The PDK used here is ASAP7 with modified .lib files: the timing, capacitance and power values were changed, while the .lef, .gds and wire RC files are unchanged. All results below are for the modified .lib, and differ from what the original PDK gives.

$ cat src/rtl/alu_pkg.sv
// rtl/alu_pkg.sv - op codes and width shared by the execute-stage ALU
package alu_pkg;

  localparam int XLEN = 32;

  typedef enum logic [4:0] {
    OP_ADD   = 5'd0,
    OP_SUB   = 5'd1,
    OP_SLL   = 5'd2,
    OP_SLT   = 5'd3,
    OP_SLTU  = 5'd4,
    OP_XOR   = 5'd5,
    OP_SRL   = 5'd6,
    OP_SRA   = 5'd7,
    OP_OR    = 5'd8,
    OP_AND   = 5'd9,
    OP_BEQ   = 5'd10,
    OP_BNE   = 5'd11,
    OP_BLT   = 5'd12,
    OP_BGE   = 5'd13,
    OP_BLTU  = 5'd14,
    OP_BGEU  = 5'd15,
    OP_PASSB = 5'd16
  } alu_op_e;

endpackage

$ cat src/rtl/alu_shifter.sv
// rtl/alu_shifter.sv - combinational logical/arithmetic shifts with a 5-bit amount
module alu_shifter
  import alu_pkg::*;
(
  input  logic [XLEN-1:0] data_i,
  input  logic [4:0]      shamt_i,
  output logic [XLEN-1:0] sll_o,
  output logic [XLEN-1:0] srl_o,
  output logic [XLEN-1:0] sra_o
);

  assign sll_o = data_i << shamt_i;
  assign srl_o = data_i >> shamt_i;
  assign sra_o = $signed(data_i) >>> shamt_i;

endmodule

$ cat src/rtl/alu_top.sv
// rtl/alu_top.sv - registered RV32I integer ALU with result flags and ready handshake
module alu_top
  import alu_pkg::*;
(
  input  logic            soc_clk,
  input  logic            reset,
  input  logic            dat_ready,
  input  logic [XLEN-1:0] ALU_dat1,
  input  logic [XLEN-1:0] ALU_dat2,
  input  logic [4:0]      Instruction_to_ALU,
  output logic [XLEN-1:0] ALU_out,
  output logic            ALU_overflow,
  output logic            ALU_zero,
  output logic            ALU_con_met,
  output logic            ALU_err,
  output logic            ALU_ready
);

  alu_op_e         op;
  logic [XLEN-1:0] sum, diff, sll_res, srl_res, sra_res;
  logic            lt_s, lt_u, eq;

  logic [XLEN-1:0] out_d, out_q;
  logic            ovf_d, ovf_q, zero_d, zero_q, con_d, con_q, err_d, err_q, ready_q;

  assign op   = alu_op_e'(Instruction_to_ALU);
  assign sum  = ALU_dat1 + ALU_dat2;
  assign diff = ALU_dat1 - ALU_dat2;
  assign lt_s = $signed(ALU_dat1) < $signed(ALU_dat2);
  assign lt_u = ALU_dat1 < ALU_dat2;
  assign eq   = ALU_dat1 == ALU_dat2;

  alu_shifter u_shifter (
    .data_i  (ALU_dat1),
    .shamt_i (ALU_dat2[4:0]),
    .sll_o   (sll_res),
    .srl_o   (srl_res),
    .sra_o   (sra_res)
  );

  always_comb begin
    out_d = '0;
    ovf_d = 1'b0;
    con_d = 1'b0;
    err_d = 1'b0;
    case (op)
      OP_ADD: begin
        out_d = sum;
        ovf_d = (ALU_dat1[XLEN-1] == ALU_dat2[XLEN-1]) && (sum[XLEN-1] != ALU_dat1[XLEN-1]);
      end
      OP_SUB: begin
        out_d = diff;
        ovf_d = (ALU_dat1[XLEN-1] != ALU_dat2[XLEN-1]) && (diff[XLEN-1] != ALU_dat1[XLEN-1]);
      end
      OP_SLL:   out_d = sll_res;
      OP_SRL:   out_d = srl_res;
      OP_SRA:   out_d = sra_res;
      OP_XOR:   out_d = ALU_dat1 ^ ALU_dat2;
      OP_OR:    out_d = ALU_dat1 | ALU_dat2;
      OP_AND:   out_d = ALU_dat1 & ALU_dat2;
      OP_PASSB: out_d = ALU_dat2;
      OP_SLT,  OP_BLT:  con_d = lt_s;
      OP_SLTU, OP_BLTU: con_d = lt_u;
      OP_BGE:  con_d = !lt_s;
      OP_BGEU: con_d = !lt_u;
      OP_BEQ:  con_d = eq;
      OP_BNE:  con_d = !eq;
      default: err_d = 1'b1;
    endcase
    // compare ops report their condition as a 0/1 result word
    if (con_d) out_d = {{(XLEN-1){1'b0}}, 1'b1};
    zero_d = (out_d == '0);
  end

  always_ff @(posedge soc_clk or posedge reset) begin
    if (reset) begin
      out_q   <= '0;
      ovf_q   <= 1'b0;
      zero_q  <= 1'b0;
      con_q   <= 1'b0;
      err_q   <= 1'b0;
      ready_q <= 1'b0;
    end else if (dat_ready) begin
      out_q   <= out_d;
      ovf_q   <= ovf_d;
      zero_q  <= zero_d;
      con_q   <= con_d;
      err_q   <= err_d;
      ready_q <= 1'b1;
    end else begin
      ready_q <= 1'b0;
    end
  end

  assign ALU_out      = out_q;
  assign ALU_overflow = ovf_q;
  assign ALU_zero     = zero_q;
  assign ALU_con_met  = con_q;
  assign ALU_err      = err_q;
  assign ALU_ready    = ready_q;

endmodule

$ cat config.mk
export PLATFORM = asap7
export DESIGN_NAME = alu_top
export DESIGN_NICKNAME = d
export VERILOG_FILES = /design/src/rtl/alu_pkg.sv /design/src/rtl/alu_shifter.sv /design/src/rtl/alu_top.sv
export SDC_FILE = /design/constraint.sdc
export NUM_CORES = 1
export LEC_CHECK = 0
export BUFFER_PORTS_ARGS = -buffer_cell BUFx3_ASAP7_75t_R
export CAP_MARGIN = 20
export CORE_MARGIN = 2
export CORE_UTILIZATION = 35
export CORNER = TC
export CTS_BUF_LIST = BUFx8_ASAP7_75t_R
export DETAILED_ROUTE_END_ITERATION = 6
export GPL_TIMING_DRIVEN = 1
export PLACE_DENSITY = 0.55
export SLEW_MARGIN = 0
export SYNTH_ARGS = -nofsm -noshare
export SYNTH_HDL_FRONTEND = slang
export SYNTH_SLANG_ARGS = --single-unit
export TC_NLDM_LIB_FILES = /design/modified/asap7sc7p5t_AO_RVT_TT_nldm_211120.lib /design/modified/asap7sc7p5t_INVBUF_RVT_TT_nldm_220122.lib /design/modified/asap7sc7p5t_OA_RVT_TT_nldm_211120.lib /design/modified/asap7sc7p5t_SIMPLE_RVT_TT_nldm_211120.lib /design/modified/asap7sc7p5t_SEQ_RVT_TT_nldm_220123.lib
$ cat constraint.sdc
# times in ps, capacitances in fF
create_clock -name soc_clk -period 1460 [get_ports soc_clk]
set_clock_uncertainty 20 [all_clocks]
set_input_delay 73 -clock soc_clk [delete_from_list [all_inputs] [get_ports soc_clk]]
set_output_delay 73 -clock soc_clk [all_outputs]
set_load 1 [all_outputs]
$ cat asap7_excerpts/config.mk
# Excerpt of asap7/config.mk
# A value set with ?= is a default, which the design's own settings replace.
export DONT_USE_CELLS          = *x1p*_ASAP7* *xp*_ASAP7*
export DONT_USE_CELLS          += SDF* ICG*
export IO_PLACER_H             ?= M4
export IO_PLACER_V             ?= M5
export MIN_ROUTING_LAYER       ?= M2
export MIN_CLK_ROUTING_LAYER   ?= M4
export MAX_ROUTING_LAYER       ?= M7
$ cat asap7_excerpts/tech.lef
# Excerpt of asap7/lef/asap7_tech_1x_201209.lef
LAYER M1
  TYPE ROUTING ;
  DIRECTION VERTICAL ;
  PITCH 0.036 ;
  WIDTH 0.018 ;
END M1
LAYER M2
  TYPE ROUTING ;
  DIRECTION HORIZONTAL ;
  WIDTH 0.018 ;
  PITCH 0.045 0.036 ;
END M2
LAYER M3
  TYPE ROUTING ;
  DIRECTION VERTICAL ;
  PITCH 0.036 ;
  WIDTH 0.018 ;
END M3
LAYER M4
  TYPE ROUTING ;
  DIRECTION HORIZONTAL ;
  PITCH 0.048 ;
  WIDTH 0.024 ;
END M4
LAYER M5
  TYPE ROUTING ;
  DIRECTION VERTICAL ;
  PITCH 0.048 ;
  WIDTH 0.024 ;
END M5
LAYER M6
  TYPE ROUTING ;
  DIRECTION HORIZONTAL ;
  PITCH 0.064 ;
  WIDTH 0.032 ;
END M6
LAYER M7
  TYPE ROUTING ;
  DIRECTION VERTICAL ;
  PITCH 0.064 ;
  WIDTH 0.032 ;
  TYPE ROUTING ;
  DIRECTION VERTICAL ;
END M7
# Excerpt of asap7/lef/asap7sc7p5t_28_R_1x_220121a.lef
SITE asap7sc7p5t
  CLASS CORE ;
  SIZE 0.054 BY 0.270 ;
END asap7sc7p5t
$ cat asap7_excerpts/setRC.tcl
# Excerpt of asap7/setRC.tcl
# kohm/um and fF/um, for estimates until the routed wires are extracted.
set_layer_rc -layer M2 -resistance 4.62311E-02 -capacitance 1.84542E-01
set_layer_rc -layer M3 -resistance 3.63251E-02 -capacitance 1.53955E-01
set_layer_rc -layer M4 -resistance 2.03083E-02 -capacitance 1.89434E-01
set_layer_rc -layer M5 -resistance 1.93005E-02 -capacitance 1.71593E-01
set_layer_rc -layer M6 -resistance 1.18619E-02 -capacitance 1.76146E-01
set_layer_rc -layer M7 -resistance 1.25311E-02 -capacitance 1.47030E-01
set_wire_rc -signal -resistance 3.23151E-02 -capacitance 1.73323E-01
set_wire_rc -clock -resistance 5.13971E-02 -capacitance 1.44549E-01
$ cat asap7_excerpts/modified/cells.lib
/* modified .lib (not the original values) */
/* An excerpt, not the whole library; the values are the modified ones that the flow read. Cells:
   for some kinds of gate, the type with the most instances after synthesis (run 1). Some cells of
   the worst setup path after layout (run 1) are included. Some of that path's arcs have their delay
   table, with only the index points near the path's slews and loads. Of an arc's conditions, only
   those that set its delay on the path are kept. Further tables are examples, with their first few
   index points only. All files have the units and conditions of the first. Everything else is left
   out. */
/* /design/modified/asap7sc7p5t_AO_RVT_TT_nldm_211120.lib (modified) */
library (asap7sc7p5t_AO_RVT_TT_nldm_211120) {
  delay_model : table_lookup;
  capacitive_load_unit (1,ff);
  leakage_power_unit : "1pW";
  time_unit : "1ps";
  voltage_unit : "1V";
  nom_voltage : 0.7;
  lu_table_template (delay_template_7x7_x1) {
    variable_1 : input_net_transition;
    variable_2 : total_output_net_capacitance;
  }
  power_lut_template (power_template_7x7_x1) {
    variable_1 : input_transition_time;
    variable_2 : total_output_net_capacitance;
  }
  cell (AO211x2_ASAP7_75t_R) {
    area : 0.23328;
    pin (Y) {
      direction : output;
      function : "(A1 * A2) + (B) + (C)";
      timing () {
        related_pin : "B";
        timing_sense : positive_unate;
        timing_type : combinational;
        when : "(A1 * !A2 * !C)";
        cell_rise (delay_template_7x7_x1) {
          index_1 ("20, 40");
          index_2 ("1.44, 2.88, 5.76");
          values ( \
            "23.4568, 26.5233, 31.8436", \
            "28.8407, 31.9059, 37.2553" \
          );
        }
      }
    }
    pin (A1) {
      direction : input;
      capacitance : 0.958931;
      rise_capacitance : 0.943109;
      fall_capacitance : 0.958931;
    }
    pin (A2) {
      direction : input;
      capacitance : 0.903533;
      rise_capacitance : 0.895481;
      fall_capacitance : 0.903533;
    }
    pin (B) {
      direction : input;
      capacitance : 0.869342;
      rise_capacitance : 0.854822;
      fall_capacitance : 0.869342;
    }
    pin (C) {
      direction : input;
      capacitance : 0.911461;
      rise_capacitance : 0.911461;
      fall_capacitance : 0.909529;
    }
  }
  cell (AO21x1_ASAP7_75t_R) {
    area : 0.08748;
    leakage_power () {
      value : 338.519;
    }
    pin (Y) {
      direction : output;
      function : "(A1 * A2) + (B)";
      internal_power () {
        related_pin : "B";
        when : "(!A1 * !A2)";
        rise_power (power_template_7x7_x1) {
          index_1 ("5, 10");
          index_2 ("0.72, 1.44");
          values ( \
            "0.0849005, 0.0883058", \
            "0.0814061, 0.0846191" \
          );
        }
      }
    }
    pin (A1) {
      direction : input;
      capacitance : 0.589387;
      rise_capacitance : 0.589387;
      fall_capacitance : 0.580328;
    }
    pin (A2) {
      direction : input;
      capacitance : 0.604221;
      rise_capacitance : 0.604221;
      fall_capacitance : 0.603787;
    }
    pin (B) {
      direction : input;
      capacitance : 0.604981;
      rise_capacitance : 0.598381;
      fall_capacitance : 0.604981;
    }
  }
}
/* /design/modified/asap7sc7p5t_INVBUF_RVT_TT_nldm_220122.lib (modified) */
library (asap7sc7p5t_INVBUF_RVT_TT_nldm_211120) {
  lu_table_template (delay_template_7x7_x1) {
    variable_1 : input_net_transition;
    variable_2 : total_output_net_capacitance;
  }
  cell (BUFx2_ASAP7_75t_R) {
    area : 0.0729;
    leakage_power () {
      value : 260.574;
    }
    pin (Y) {
      direction : output;
      function : "A";
    }
    pin (A) {
      direction : input;
      capacitance : 0.464823;
      rise_capacitance : 0.464823;
      fall_capacitance : 0.46478;
    }
  }
  cell (BUFx3_ASAP7_75t_R) {
    area : 0.08748;
    pin (Y) {
      direction : output;
      function : "A";
      timing () {
        related_pin : "A";
        timing_sense : positive_unate;
        timing_type : combinational;
        cell_rise (delay_template_7x7_x1) {
          index_1 ("5, 10");
          index_2 ("5.76, 11.52, 23.04");
          values ( \
            "18.2304, 24.7674, 37.5265", \
            "19.6891, 26.2335, 38.9835" \
          );
        }
      }
    }
    pin (A) {
      direction : input;
      capacitance : 0.547743;
      rise_capacitance : 0.547743;
      fall_capacitance : 0.547722;
    }
  }
  cell (INVx1_ASAP7_75t_R) {
    area : 0.04374;
    leakage_power () {
      value : 95.667;
    }
    pin (Y) {
      direction : output;
      function : "!A";
      timing () {
        related_pin : "A";
        timing_sense : negative_unate;
        timing_type : combinational;
        cell_rise (delay_template_7x7_x1) {
          index_1 ("5, 10, 20");
          index_2 ("0.72, 1.44, 2.88");
          values ( \
            "8.28858, 11.8095, 18.6906", \
            "10.4392, 13.9391, 20.7755", \
            "13.9118, 18.3223, 25.3975" \
          );
        }
      }
    }
    pin (A) {
      direction : input;
      capacitance : 0.619928;
      rise_capacitance : 0.619928;
      fall_capacitance : 0.619647;
    }
  }
}
/* /design/modified/asap7sc7p5t_OA_RVT_TT_nldm_211120.lib (modified) */
library (asap7sc7p5t_OA_RVT_TT_nldm_211120) {
  lu_table_template (delay_template_7x7_x1) {
    variable_1 : input_net_transition;
    variable_2 : total_output_net_capacitance;
  }
  power_lut_template (power_template_7x7_x1) {
    variable_1 : input_transition_time;
    variable_2 : total_output_net_capacitance;
  }
  cell (OA21x2_ASAP7_75t_R) {
    area : 0.10206;
    leakage_power () {
      value : 330.749;
    }
    pin (Y) {
      direction : output;
      function : "(A1 * B) + (A2 * B)";
      timing () {
        related_pin : "A1";
        timing_sense : positive_unate;
        timing_type : combinational;
        cell_rise (delay_template_7x7_x1) {
          index_1 ("5, 10");
          index_2 ("1.44, 2.88");
          values ( \
            "26.504, 31.138", \
            "28.415, 33.0459" \
          );
        }
      }
      internal_power () {
        related_pin : "B";
        when : "(!A1 * A2)";
        rise_power (power_template_7x7_x1) {
          index_1 ("5, 10, 20");
          index_2 ("1.44, 2.88, 5.76");
          values ( \
            "0.133873, 0.140342, 0.146906", \
            "0.131019, 0.137293, 0.144025", \
            "0.127794, 0.130698, 0.138009" \
          );
        }
      }
    }
    pin (A1) {
      direction : input;
      capacitance : 0.587965;
      rise_capacitance : 0.579974;
      fall_capacitance : 0.587965;
    }
    pin (A2) {
      direction : input;
      capacitance : 0.619984;
      rise_capacitance : 0.618959;
      fall_capacitance : 0.619984;
    }
    pin (B) {
      direction : input;
      capacitance : 0.607013;
      rise_capacitance : 0.607013;
      fall_capacitance : 0.599018;
    }
  }
}
/* /design/modified/asap7sc7p5t_SIMPLE_RVT_TT_nldm_211120.lib (modified) */
library (asap7sc7p5t_SIMPLE_RVT_TT_nldm_211120) {
  lu_table_template (delay_template_7x7_x1) {
    variable_1 : input_net_transition;
    variable_2 : total_output_net_capacitance;
  }
  cell (AND2x2_ASAP7_75t_R) {
    area : 0.08748;
    leakage_power () {
      value : 299.572;
    }
    pin (Y) {
      direction : output;
      function : "(A * B)";
      timing () {
        related_pin : "B";
        timing_sense : positive_unate;
        timing_type : combinational;
        cell_rise (delay_template_7x7_x1) {
          index_1 ("40, 80, 160");
          index_2 ("1.44, 2.88, 5.76");
          values ( \
            "43.4865, 48.9493, 58.428", \
            "53.5287, 59.0509, 68.6021", \
            "66.7307, 72.5567, 82.1701" \
          );
        }
      }
    }
    pin (A) {
      direction : input;
      capacitance : 0.517159;
      rise_capacitance : 0.517159;
      fall_capacitance : 0.50301;
    }
    pin (B) {
      direction : input;
      capacitance : 0.563165;
      rise_capacitance : 0.562847;
      fall_capacitance : 0.563165;
    }
  }
  cell (AND4x1_ASAP7_75t_R) {
    area : 0.10206;
    pin (Y) {
      direction : output;
      function : "(A * B * C * D)";
      timing () {
        related_pin : "A";
        timing_sense : positive_unate;
        timing_type : combinational;
        cell_rise (delay_template_7x7_x1) {
          index_1 ("10, 20, 40, 80");
          index_2 ("0.72, 1.44, 2.88");
          values ( \
            "41.0471, 47.2649, 57.6205", \
            "44.9526, 51.111, 61.5081", \
            "52.6648, 58.9168, 69.3218", \
            "63.3845, 69.6688, 80.3076" \
          );
        }
      }
    }
    pin (A) {
      direction : input;
      capacitance : 0.636243;
      rise_capacitance : 0.635005;
      fall_capacitance : 0.636243;
    }
    pin (B) {
      direction : input;
      capacitance : 0.591197;
      rise_capacitance : 0.591197;
      fall_capacitance : 0.579051;
    }
    pin (C) {
      direction : input;
      capacitance : 0.587755;
      rise_capacitance : 0.587755;
      fall_capacitance : 0.573616;
    }
    pin (D) {
      direction : input;
      capacitance : 0.607524;
      rise_capacitance : 0.607524;
      fall_capacitance : 0.593638;
    }
  }
  cell (MAJx2_ASAP7_75t_R) {
    area : 0.13122;
    leakage_power () {
      value : 324.458;
    }
    pin (Y) {
      direction : output;
      function : "(A * B) + (A * C) + (B * C)";
      timing () {
        related_pin : "A";
        timing_sense : positive_unate;
        timing_type : combinational;
        cell_rise (delay_template_7x7_x1) {
          index_1 ("5, 10");
          index_2 ("1.44, 2.88, 5.76");
          values ( \
            "20.7162, 24.3922, 30.6338", \
            "22.1264, 25.7951, 32.0364" \
          );
        }
      }
    }
    pin (A) {
      direction : input;
      capacitance : 0.484071;
      rise_capacitance : 0.483776;
      fall_capacitance : 0.484071;
    }
    pin (B) {
      direction : input;
      capacitance : 0.913445;
      rise_capacitance : 0.906204;
      fall_capacitance : 0.913445;
    }
    pin (C) {
      direction : input;
      capacitance : 0.776798;
      rise_capacitance : 0.776798;
      fall_capacitance : 0.776124;
    }
  }
  cell (NAND2x1_ASAP7_75t_R) {
    area : 0.08748;
    leakage_power () {
      value : 122.256;
    }
    pin (Y) {
      direction : output;
      function : "(!A) + (!B)";
      timing () {
        related_pin : "B";
        timing_sense : negative_unate;
        timing_type : combinational;
        cell_rise (delay_template_7x7_x1) {
          index_1 ("80, 160");
          index_2 ("1.44, 2.88, 5.76");
          values ( \
            "23.9433, 31.7351, 43.5883", \
            "32.9873, 43.6975, 60.1531" \
          );
        }
      }
    }
    pin (A) {
      direction : input;
      capacitance : 0.950576;
      rise_capacitance : 0.950576;
      fall_capacitance : 0.915812;
    }
    pin (B) {
      direction : input;
      capacitance : 0.950718;
      rise_capacitance : 0.949289;
      fall_capacitance : 0.950718;
    }
  }
  cell (NOR2x1_ASAP7_75t_R) {
    area : 0.08748;
    leakage_power () {
      value : 160.843;
    }
    pin (Y) {
      direction : output;
      function : "(!A * !B)";
      timing () {
        related_pin : "B";
        timing_sense : negative_unate;
        timing_type : combinational;
        cell_fall (delay_template_7x7_x1) {
          index_1 ("160, 320");
          index_2 ("2.88, 5.76");
          values ( \
            "53.9125, 75.3432", \
            "72.6012, 101.988" \
          );
        }
      }
    }
    pin (A) {
      direction : input;
      capacitance : 0.901224;
      rise_capacitance : 0.867369;
      fall_capacitance : 0.901224;
    }
    pin (B) {
      direction : input;
      capacitance : 0.915462;
      rise_capacitance : 0.915462;
      fall_capacitance : 0.913239;
    }
  }
  cell (OR3x1_ASAP7_75t_R) {
    area : 0.08748;
    leakage_power () {
      value : 253.881;
    }
    pin (Y) {
      direction : output;
      function : "(A) + (B) + (C)";
      timing () {
        related_pin : "A";
        timing_sense : positive_unate;
        timing_type : combinational;
        cell_rise (delay_template_7x7_x1) {
          index_1 ("5, 10, 20");
          index_2 ("0.72, 1.44");
          values ( \
            "20.2231, 24.8748", \
            "22.7702, 27.413", \
            "27.1402, 31.7943" \
          );
        }
      }
    }
    pin (A) {
      direction : input;
      capacitance : 0.703896;
      rise_capacitance : 0.703896;
      fall_capacitance : 0.7014;
    }
    pin (B) {
      direction : input;
      capacitance : 0.658144;
      rise_capacitance : 0.644674;
      fall_capacitance : 0.658144;
    }
    pin (C) {
      direction : input;
      capacitance : 0.658484;
      rise_capacitance : 0.643758;
      fall_capacitance : 0.658484;
    }
  }
  cell (TIEHIx1_ASAP7_75t_R) {
    area : 0.04374;
    leakage_power () {
      value : 1.28018;
    }
    pin (H) {
      direction : output;
      function : "1";
    }
  }
  cell (XNOR2x2_ASAP7_75t_R) {
    area : 0.16038;
    leakage_power () {
      value : 518.016;
    }
    pin (Y) {
      direction : output;
      function : "(A * B) + (!A * !B)";
      timing () {
        related_pin : "A";
        timing_sense : positive_unate;
        timing_type : combinational;
        when : "B";
        cell_rise (delay_template_7x7_x1) {
          index_1 ("5, 10");
          index_2 ("1.44, 2.88");
          values ( \
            "22.3441, 26.115", \
            "23.5222, 27.2926" \
          );
        }
      }
    }
    pin (A) {
      direction : input;
      capacitance : 0.894843;
      rise_capacitance : 0.890922;
      fall_capacitance : 0.894843;
    }
    pin (B) {
      direction : input;
      capacitance : 0.86512;
      rise_capacitance : 0.86512;
      fall_capacitance : 0.768908;
    }
  }
}
/* /design/modified/asap7sc7p5t_SEQ_RVT_TT_nldm_220123.lib (modified) */
library (asap7sc7p5t_SEQ_RVT_TT_nldm_220123) {
  lu_table_template (delay_template_7x7) {
    variable_1 : input_net_transition;
    variable_2 : total_output_net_capacitance;
  }
  power_lut_template (passive_power_template_7x1) {
    variable_1 : input_transition_time;
  }
  cell (DFFASRHQNx1_ASAP7_75t_R) {
    area : 0.37908;
    leakage_power () {
      value : 363.579;
    }
    pin (QN) {
      direction : output;
      function : "IQN";
      timing () {
        related_pin : "CLK";
        timing_sense : non_unate;
        timing_type : rising_edge;
        cell_rise (delay_template_7x7) {
          index_1 ("5, 10");
          index_2 ("0.72, 1.44, 2.88");
          values ( \
            "75.9033, 83.5794, 96.2024", \
            "78.4558, 86.1295, 98.761" \
          );
        }
      }
    }
    pin (CLK) {
      direction : input;
      capacitance : 0.449012;
      rise_capacitance : 0.449012;
      fall_capacitance : 0.447263;
      internal_power () {
        when : "(!D * !RESETN * !SETN * !QN)";
        rise_power (passive_power_template_7x1) {
          index_1 ("5, 10");
          values ( \
            "0.19759, 0.19544" \
          );
        }
      }
    }
    pin (D) {
      direction : input;
      capacitance : 0.544829;
      rise_capacitance : 0.544829;
      fall_capacitance : 0.541992;
    }
    pin (RESETN) {
      direction : input;
      capacitance : 0.717596;
      rise_capacitance : 0.717596;
      fall_capacitance : 0.715204;
    }
    pin (SETN) {
      direction : input;
      capacitance : 1.04707;
      rise_capacitance : 1.04492;
      fall_capacitance : 1.04707;
    }
    ff (IQN,IQNN) {
      clear : "!SETN";
      clocked_on : "CLK";
      next_state : "!D";
      preset : "!RESETN";
    }
  }
}
The following results are with the modified .lib, not the original.
# The excerpt's cells in the synthesized netlist (run 1)
# synth_cells_by_type
cell,n,total_area_um2
AO21x1,172,15.047
OA21x2,153,15.615
BUFx2,135,9.842
NAND2x1,130,11.372
AND2x2,121,10.585
INVx1,121,5.293
OR3x1,93,8.136
XNOR2x2,67,10.745
MAJx2,51,6.692
NOR2x1,45,3.937
DFFASRHQNx1,37,14.026
AND4x1,29,2.960
BUFx3,16,1.400
AO211x2,14,3.266
TIEHIx1,1,0.044
types not in the excerpt (34),568,71.821
total,1753,190.779

# Worst setup path after layout (run 1), arc by arc
# With extracted wires. A load is pins plus wire; the timer also models wire resistance, so a delay can differ from the table's value at that load.
# layout_path_start
kind,input port to flip-flop
input_arrival_ps,73.0
# layout_path_arcs
cell,arc,edge_in_out,wire_delay_in_ps,input_slew_ps,fanout,output_load_fF,arc_delay_ps,t_out_ps
BUFx3,A to Y,rise to rise,0.1,0.2,18,15.52,24.8,97.8
BUFx6f,A to Y,rise to rise,2.4,45.8,145,116.21,53.4,153.7
NOR2x1,B to Y,rise to fall,77.5,276.8,3,3.69,75.0,306.3
NAND2x1,B to Y,fall to rise,0.6,89.8,4,3.33,34.9,341.8
AND2x2,B to Y,rise to rise,0.6,41.0,2,2.70,48.4,390.8
AO211x2,B to Y,rise to rise,0.2,27.5,1,0.70,23.9,414.9
AND4x1,B to Y,rise to rise,0.1,10.7,1,1.07,46.5,461.5
AND4x1,A to Y,rise to rise,0.1,26.8,2,2.08,58.3,519.9
AND4x1,D to Y,rise to rise,0.1,40.4,1,0.91,53.3,573.3
AND3x1,B to Y,rise to rise,0.1,24.7,1,1.32,45.2,618.6
AND5x1,D to Y,rise to rise,0.2,27.4,1,2.36,74.8,693.6
AND4x1,A to Y,rise to rise,0.5,45.4,1,0.79,54.7,748.8
AO22x2,B1 to Y,rise to rise,0.1,23.2,1,0.59,19.4,768.3
# layout_path_end
t_arrival_ps,768.3
required_ps,1453.3
setup_slack_ps,685.0

The following results are with the modified .lib, not the original.
==> out/qor.txt, run 1 <==
Final hold viol count = 0
Reg2reg start = ALU_out[5]$_DFFE_PP0P_
Post CTS Setup Buffer Count = 0
Die ar. = 748 um2
Max cap viols = 0
Fin worst setup slack = 685 ps
H-tree depth = 2
Die X = 27.3 um
Logic pwr share = 78.5%
Worst Reg-to-Reg Cells = 1
Setup crit end = ALU_zero$_DFFE_PP0P_
CTS clk-pin slew, worst paths = 12 ps
Row cnt = 85
Hold_buf cts = 0
Worst Path Max Fanout = 145
Worst-Skew Late Latency = 38 ps
Part of the cycle the worst path needs = 53.1%
Vias/cell = 9.77
Slew Viols, Final = 0
Psw = 0.105 mW
Pre-CTS WS = 670 ps
Area of the mapped netlist = 191 um2
Clock tree root driver cell = BUFx8
Total chip power = 0.194 mW
Vias in the first global route = 15400
Max Root-Sink Buffers = 2
Max Freq = 1290 MHz
Iteration-0 DRC Markers = 691
Starting Density = 35.7%
Vias = 18900
GRT Total Usage = 11.1%
Final #Nets = 1837
Synth top area cells = OA211x2 (9.3%), OA21x2 (8.2%), AO21x1 (7.9%)
Rel. slew slack = 11.1%
Buffers added on ports = 108
Grt total ovfl = 0
Clock share of power = 10.0%
Die H = 27.3 um
Fraction of layout instances using a drive strength above 1 = 46.9%
Routed wire per std cell = 3.78 um
Final Setup Violations = 0
Sw frac = 54.0%
Startpoint Class = input port
Placed cells = 1925
# diodes = 0
Worst path required time = 1453 ps
Maximum VDD drop = 377 uV
Core area = 534 um2
Final wirelength = 7300 um
Syn_area_per_cell = 0.109 um2
Final Instance Count excl. Fillers = 1933
Worst Path Arrival = 768 ps
Flops & latches, synth = 37
R2R Setup Slk = 1266 ps
Worst Max-Slew Pin Slew = 284 ps
Power density over the cells = 985 nW/um2
Cells after synthesis = 1753
Detailed Place HPWL = 5850 um
First drt pass iteration count = 4
Filler cells = 2733
Post-cts sizing count = 0
CP Capture Type = flip-flop
CP Class = in2reg
Sequential Power Share = 11.5%
Post-synthesis sequential area ratio = 7.35%
Synth warnings = 1
Area Growth Syn to Fin = 3.41%
CP startpoint = ALU_dat2[0]
Yosys top cell area share = 9.29%
Setup TNS = 0 ps
RR Endpoint = ALU_out[5]$_DFFE_PP0P_
Drt drc = 0
Tightest Hold Check Type = in2reg
Final Wtd Congestion = 0.701
First-pass GRT wire length = 10100 um
Count leader, synth = AO21x1
Core Util, Final = 36.9%
Post-synth cell types = 49
P_leak = 318 nW
CTS tree = done
Io pins = 109
Status = complete, no violations
P_int = 0.0891 mW
Largest net degree at the start of global routing = 146
Final worst path period need = 775 ps
Final ANT Viol Nets = 0
Area leader, netlist = OA211x2
RSZ-0062 raised after global routing = no
Most frequent cells after synthesis = AO21x1 (172), OA21x2 (153), OA211x2 (152)
CTS sink count = 37
Synth Flop Type = DFFASRHQNx1
FFs w/ async S/R, synth = 100%
CTS Buf Count = 5
## state kept, by name, summed over array words and instances (netlist names)
| name | count |
|---|---|
| ALU_con_met | 1 |
| ALU_ready | 1 |
| ALU_zero | 1 |
| ALU_overflow | 1 |
| ALU_out | 32 |
| ALU_err | 1 |
## power groups by stage
stage	clock [mW]	combinational [mW]	sequential (mW)
finish	0.0195	0.153	0.0224
CTS	0.0200	0.150	0.0224
floorplan	0	0.122	0.0225
global route	0.0209	0.157	0.0225
detailed placement	0	0.150	0.0227
global placement	0	0.149	0.0227
## through the flow
step	hold WS [ps]	area, um2
global route	9.76	197
CTS	10.2	197
detailed placement	55.0	196
floorplan	37.6	192
global placement	55.0	196
finish	11.4	197
## kinds of logic after synthesis
| group | share of synthesized area [%] |
|---|---|
| XOR/XNOR | 8.24 |
| buffers and inverters | 9.33 |
| other | 0.0229 |
| adder cells (fa/ha/maj) | 3.83 |
| AO/OA/AOI/OAI | 43.8 |
| AND/OR/NAND/NOR | 27.5 |
| flip-flops | 7.35 |
## critical path: stages
cell and delay [ps]:
BUFx3 25, BUFx6f 53, NOR2x1 75, NAND2x1 35, AND2x2 48, AO211x2 24
AND4x1 47, AND4x1 58, AND4x1 53, AND3x1 45, AND5x1 75, AND4x1 55
AO22x2 19
## metal layers
metal,global-route usage (%),wire length [um],vias up
M2,25.9,2650,10500
M7,0,0,-
M5,2.49,276,2
M3,21.7,3350,1702
M4,3.83,1020,193
M6,0,5,0
M1,-,-,6466
## how the worst min path moves through the flow
stage	startpoint	end	cells past startpoint
CTS	dat_ready	ALU_ready$_DFF_PP0_	1
finish	dat_ready	ALU_ready$_DFF_PP0_	1
global placement	dat_ready	ALU_ready$_DFF_PP0_	1
global route	dat_ready	ALU_ready$_DFF_PP0_	1
detailed placement	dat_ready	ALU_ready$_DFF_PP0_	1
floorplan	dat_ready	ALU_ready$_DFF_PP0_	0
## cell usage in the layout (no fill, tap or decap), drive strengths merged, types with 37 or more instances in the layout
cell         n
AND3        58
BUF        129
OR3         93
AO21       172
OA21       153
MAJ         51
TIEHI       37
OR2         39
XNOR2       67
NOR2        47
INV        130
NAND2      130
AND2       121
DFFASRHQN   37
OA211      152
## area by class of cell
class	count	area (um2)	area share [%]
timing repair buffer	123	10.8	5.48
inverter	128	5.79	2.93
clock buffer	6	1.05	0.532
multi-input combinational	1430	159	80.5
sequential	37	14.0	7.11
clock inverter	2	0.117	0.0591
tie	37	1.62	0.820
tap	170	4.96	2.51
Note: power is estimated with default switching activity, not from simulation.
==> run 2, diff against run 1 <==
clock period = 720 ps   (was 1460 ps; I/O delays follow)
The following results are with the modified .lib, not the original.
==> out/qor.txt, run 2 (synthesis gave the netlist of run 1 again) <==
Status = complete, no violations
Worst Path Max Fanout = 4
Core area = 534 um2
Sequential Area = 14.0 um2
Max Root-Sink Buffers = 2
Io pins = 109
CP Capture Type = flip-flop
Buffers added on ports = 108
Vias/cell = 9.52
Post-cts sizing count = 0
Die X = 27.3 um
Vias = 18900
First drt pass iteration count = 6
Worst Path Arrival = 654 ps
Final Wtd Congestion = 0.692
Largest net degree at the start of global routing = 90
Worst path required time = 713 ps
P_leak = 332 nW
Slew Viols, Final = 0
Final hold viol count = 0
CTS clk-pin slew, worst paths = 13 ps
Tightest Hold Check Type = in2async
Row cnt = 85
Fraction of layout instances using a drive strength above 1 = 48.4%
Final ANT Viol Nets = 0
Final wirelength = 7430 um
CTS sink count = 37
Final Setup Violations = 0
Vias in the first global route = 15500
Worst Max-Slew Pin Slew = 192 ps
Startpoint Class = input port
Final #Nets = 1887
R2R Setup Slk = 538 ps
Routed wire per std cell = 3.74 um
Die H = 27.3 um
Clock tree root driver cell = BUFx8
Starting Density = 35.7%
CP Cell Sequence = BUFx3 > XNOR2x2 > AND2x2 > AND2x2 > AND3x1 > AND2x2 > AOI221x1 > OA21x2 > FAx1 > OR4x1 > INVx1 > OAI21x1 > AO21x1 > OA21x2 > AND4x1 > AND4x1 > AND4x1 > AO22x2
Final worst path period need = 662 ps
Drt drc = 0
Filler cells = 2698
Max Freq = 1510 MHz
Rel. slew slack = 40.1%
Grt total ovfl = 0
Die ar. = 748 um2
Worst-Skew Late Latency = 38 ps
Setup TNS = 0 ps
CTS Buf Count = 5
GRT Total Usage = 11.3%
Post CTS Setup Buffer Count = 0
Most common cell after layout, fill and taps aside = AO21x1
CTS tree = done
Maximum VDD drop = 979 uV
H-tree depth = 2
RSZ-0062 raised after global routing = no
Kind of cell adding the most delay to the critical path = simple AND/OR/NAND/NOR gates
First-pass GRT wire length = 10300 um
Area of the multi-input gates = 159 um2
Buffers plus inverters on the worst setup path = 2
Part of the cycle the worst path needs = 91.9%
Core Util, Final = 37.8%
RR Endpoint = ALU_out[13]$_DFFE_PP0P_
Reg2reg start = ALU_out[13]$_DFFE_PP0P_
Commonest non-fill, non-tap cells in the layout = AO21x1 (172), BUFx3 (162), OA21x2 (153)
Max cap viols = 0
Detailed Place HPWL = 6020 um
Power density over the cells = 1970 nW/um2
Slowest-stage cell, CP = AND4x1
# diodes = 0
Area Growth Syn to Fin = 5.97%
Iteration-0 DRC Markers = 584
CP max stage delay = 62 ps
CP Class = in2reg
Max FFs per register = 32
Worst Reg-to-Reg Cells = 2
run 2: cell count changes in the layout (fill, tap and decap cells not counted):
cell | previous run | this run
BUFx3 | 122 | 162
BUFx6f | 1 | 10
BUFx2 | 0 | 1
run 2: report_power, final:
| part | switching [mW] | leakage, nW | total (mW) | internal, mW |
|---|---|---|---|---|
| Combinational | 0.192 | 321 | 0.315 | 0.122 |
| Clock | 0.0197 | 2.93 | 0.0389 | 0.0192 |
| Sequential | 0.00243 | 8.20 | 0.0452 | 0.0427 |
run 2: stage by stage:
| stage | power [mW] | cells | setup WS [ps] | instance area (um2) | hold WS (ps) |
|---|---|---|---|---|---|
| after floorplan | 0.293 | 1789 | 48.6 | 192 | 0.643 |
| after global placement | 0.354 | 1974 | 23.7 | 201 | 42.0 |
| final | 0.399 | 1983 | 58.3 | 202 | 8.38 |
| after CTS | 0.394 | 1983 | 61.1 | 202 | 12.3 |
| after detailed placement | 0.354 | 1974 | 20.1 | 201 | 42.9 |
| after global routing | 0.412 | 1983 | 37.8 | 202 | 13.8 |
run 2: worst max path at each step:
stage                  from                    to  slack (ps)  cells past startpoint
6_report       ALU_dat2[16]  ALU_zero$_DFFE_PP0P_          58                     18
2_1_floorplan   ALU_dat2[0]  ALU_zero$_DFFE_PP0P_          49                     20
4_1_cts        ALU_dat2[16]  ALU_zero$_DFFE_PP0P_          61                     18
3_5_place_dp   ALU_dat2[16]  ALU_zero$_DFFE_PP0P_          20                     18
3_3_place_gp   ALU_dat2[16]  ALU_zero$_DFFE_PP0P_          24                     18
5_1_grt        ALU_dat2[16]  ALU_zero$_DFFE_PP0P_          38                     18
run 2: per-layer routing:
metal / wire length (um) / global-route usage (%)
M4: 1250 / 5.82
M3: 3360 / 21.9
M5: 220 / 1.85
M6: 18 / 0.199
M7: 0 / 0
M2: 2580 / 25.5
run 2: layout make-up:
| class | instances | share of cell area [%] |
|---|---|---|
| clock buffer | 6 | 0.519 |
| clock inverter | 2 | 0.0577 |
| inverter | 128 | 2.86 |
| multi-input combinational | 1430 | 78.6 |
| sequential | 37 | 6.94 |
| tap | 170 | 2.45 |
| tie | 37 | 0.801 |
| timing repair buffer | 173 | 7.77 |
run 2: tightest hold or removal path, cell delays in order:
cell and delay [ps]:
BUFx2 12, BUFx3 13, INVx2 65
run 2: timing repair:
item,4_1_cts,5_1_grt
hold buffers,1,0
hold endpoints to repair,15,0
endpoints found under the setup margin,0,0
==> run 3, diff against run 2 <==
MAX_ROUTING_LAYER = M5   (was unset)
The following results are with the modified .lib, not the original.
==> out/qor.txt, run 3 (synthesis gave the netlist of run 1 again) <==
R2R Setup Slk = 537 ps
Hold_buf cts = 1
Largest net degree at the start of global routing = 90
P_int = 0.181 mW
Worst-Skew Late Latency = 38 ps
Max Root-Sink Buffers = 2
Reg2reg start = ALU_out[23]$_DFFE_PP0P_
Post CTS Setup Buffer Count = 0
Io pins = 109
Placed cells = 1974
CP Class = in2reg
Vias in the first global route = 15500
Worst Path Max Fanout = 4
CP max stage delay = 60 ps
Final worst path period need = 661 ps
CP Cell Sequence = BUFx3 > XNOR2x2 > AND2x2 > AND2x2 > AND3x1 > AND2x2 > AOI221x1 > OA21x2 > FAx1 > OR4x1 > INVx1 > OAI21x1 > AO21x1 > OA21x2 > AND4x1 > AND4x1 > AND4x1 > AO22x2
Buffers plus inverters on the worst setup path = 2
# diodes = 0
RR Endpoint = ALU_out[23]$_DFFE_PP0P_
Logic pwr share = 79.5%
CTS sink count = 37
CTS tree = done
Startpoint Class = input port
Routed wire per std cell = 3.75 um
Most common cell after layout, fill and taps aside = AO21x1
P_leak = 332 nW
Max FFs per register = 32
Max Freq = 1510 MHz
GRT Total Usage = 14.8%
Worst Reg-to-Reg Cells = 2
Core area = 534 um2
Buffers added on ports = 108
Psw = 0.216 mW
Slew Viols, Final = 0
Clock tree root driver cell = BUFx8
Maximum VDD drop = 706 uV
CTS clk-pin slew, worst paths = 12 ps
Pre-CTS WS = 21.2 ps
Sequential Power Share = 11.4%
Final ANT Viol Nets = 0
Die H = 27.3 um
Starting Density = 35.7%
CP Capture Type = flip-flop
Vias = 19100
Status = complete, no violations
First-pass GRT wire length = 10400 um
Final Instance Count excl. Fillers = 1983
Setup TNS = 0 ps
Commonest non-fill, non-tap cells in the layout = AO21x1 (172), BUFx3 (162), OA21x2 (153)
Kind of cell adding the most delay to the critical path = simple AND/OR/NAND/NOR gates
H-tree depth = 2
Core Util, Final = 37.8%
Part of the cycle the worst path needs = 91.8%
Die X = 27.3 um
Clock share of power = 9.2%
Area Growth Syn to Fin = 5.90%
First drt pass iteration count = 4
Power density over the cells = 1970 nW/um2
Worst Max-Slew Pin Slew = 187 ps
Fin worst setup slack = 58.9 ps
Max cap viols = 0
Grt total ovfl = 0
Final #Nets = 1887
Rel. slew slack = 41.6%
Drt drc = 0
Worst path required time = 713 ps
Tightest Hold Check Type = in2async
Final Setup Violations = 0
Worst Path Arrival = 654 ps
Row cnt = 85
Sw frac = 54.3%
Iteration-0 DRC Markers = 735
Detailed Place HPWL = 6010 um
Final wirelength = 7430 um
Post-cts sizing count = 0
RSZ-0062 raised after global routing = no
Vias/cell = 9.65
Final hold viol count = 0
CTS Buf Count = 5
Die ar. = 748 um2
Fin Hold WS = 8.53 ps
Fraction of layout instances using a drive strength above 1 = 48.4%
Final Wtd Congestion = 0.791
Slowest-stage cell, CP = AND4x1
[run 3: cell types whose count changed in the layout (fill, tap and decap cells not counted), sizes merged]
cell,before,now
BUF,179,178
INV,130,131
[run 3: stage by stage]
stage | area (um2) | power (mW)
after global routing | 202 | 0.410
final | 202 | 0.397
after detailed placement | 201 | 0.354
after CTS | 202 | 0.392
after global placement | 201 | 0.354
after floorplan | 192 | 0.293
[run 3: worst min-delay path, delay by kind of cell]
kind     cells  cell delay (ps)
buf+inv      3               93
[run 3: power by group through the flow]
stage	combinational [mW]	sequential, mW	clock [mW]
2_1_floorplan	0.248	0.0456	0
3_3_place_gp	0.308	0.0458	0
3_5_place_dp	0.309	0.0459	0
4_1_cts	0.309	0.0452	0.0372
5_1_grt	0.325	0.0455	0.0393
6_report	0.316	0.0452	0.0364
[run 3: final cells by class]
type                            instances  area (um2)
Inverter                              128        5.79
Timing Repair Buffer                  173        15.7
Clock buffer                            5       0.875
Tie cell                               37        1.62
Fill cell                            2740         332
Sequential cell                        37        14.0
Multi-Input combinational cell       1430         159
Tap cell                              170        4.96
Clock inverter                          3       0.160
[run 3: layer usage]
layer / vias up / GRT usage (%) / routed length (um)
M4: 154 / 4.40 / 1280
M2: 10500 / 27.4 / 2600
M6: 0 / - / 0
M7: - / - / 0
M3: 1941 / 22.3 / 3400
M1: 6566 / - / -
M5: 0 / 1.10 / 142
[run 3: worst max-delay path by stage]
stage                 start  cells past startpoint                    to  slack, ps
2_1_floorplan   ALU_dat2[0]                     20  ALU_zero$_DFFE_PP0P_         49
3_3_place_gp   ALU_dat2[16]                     18  ALU_zero$_DFFE_PP0P_         24
3_5_place_dp   ALU_dat2[16]                     18  ALU_zero$_DFFE_PP0P_         21
4_1_cts        ALU_dat2[16]                     18  ALU_zero$_DFFE_PP0P_         62
5_1_grt        ALU_dat2[16]                     18  ALU_zero$_DFFE_PP0P_         33
6_report       ALU_dat2[16]                     18  ALU_zero$_DFFE_PP0P_         59
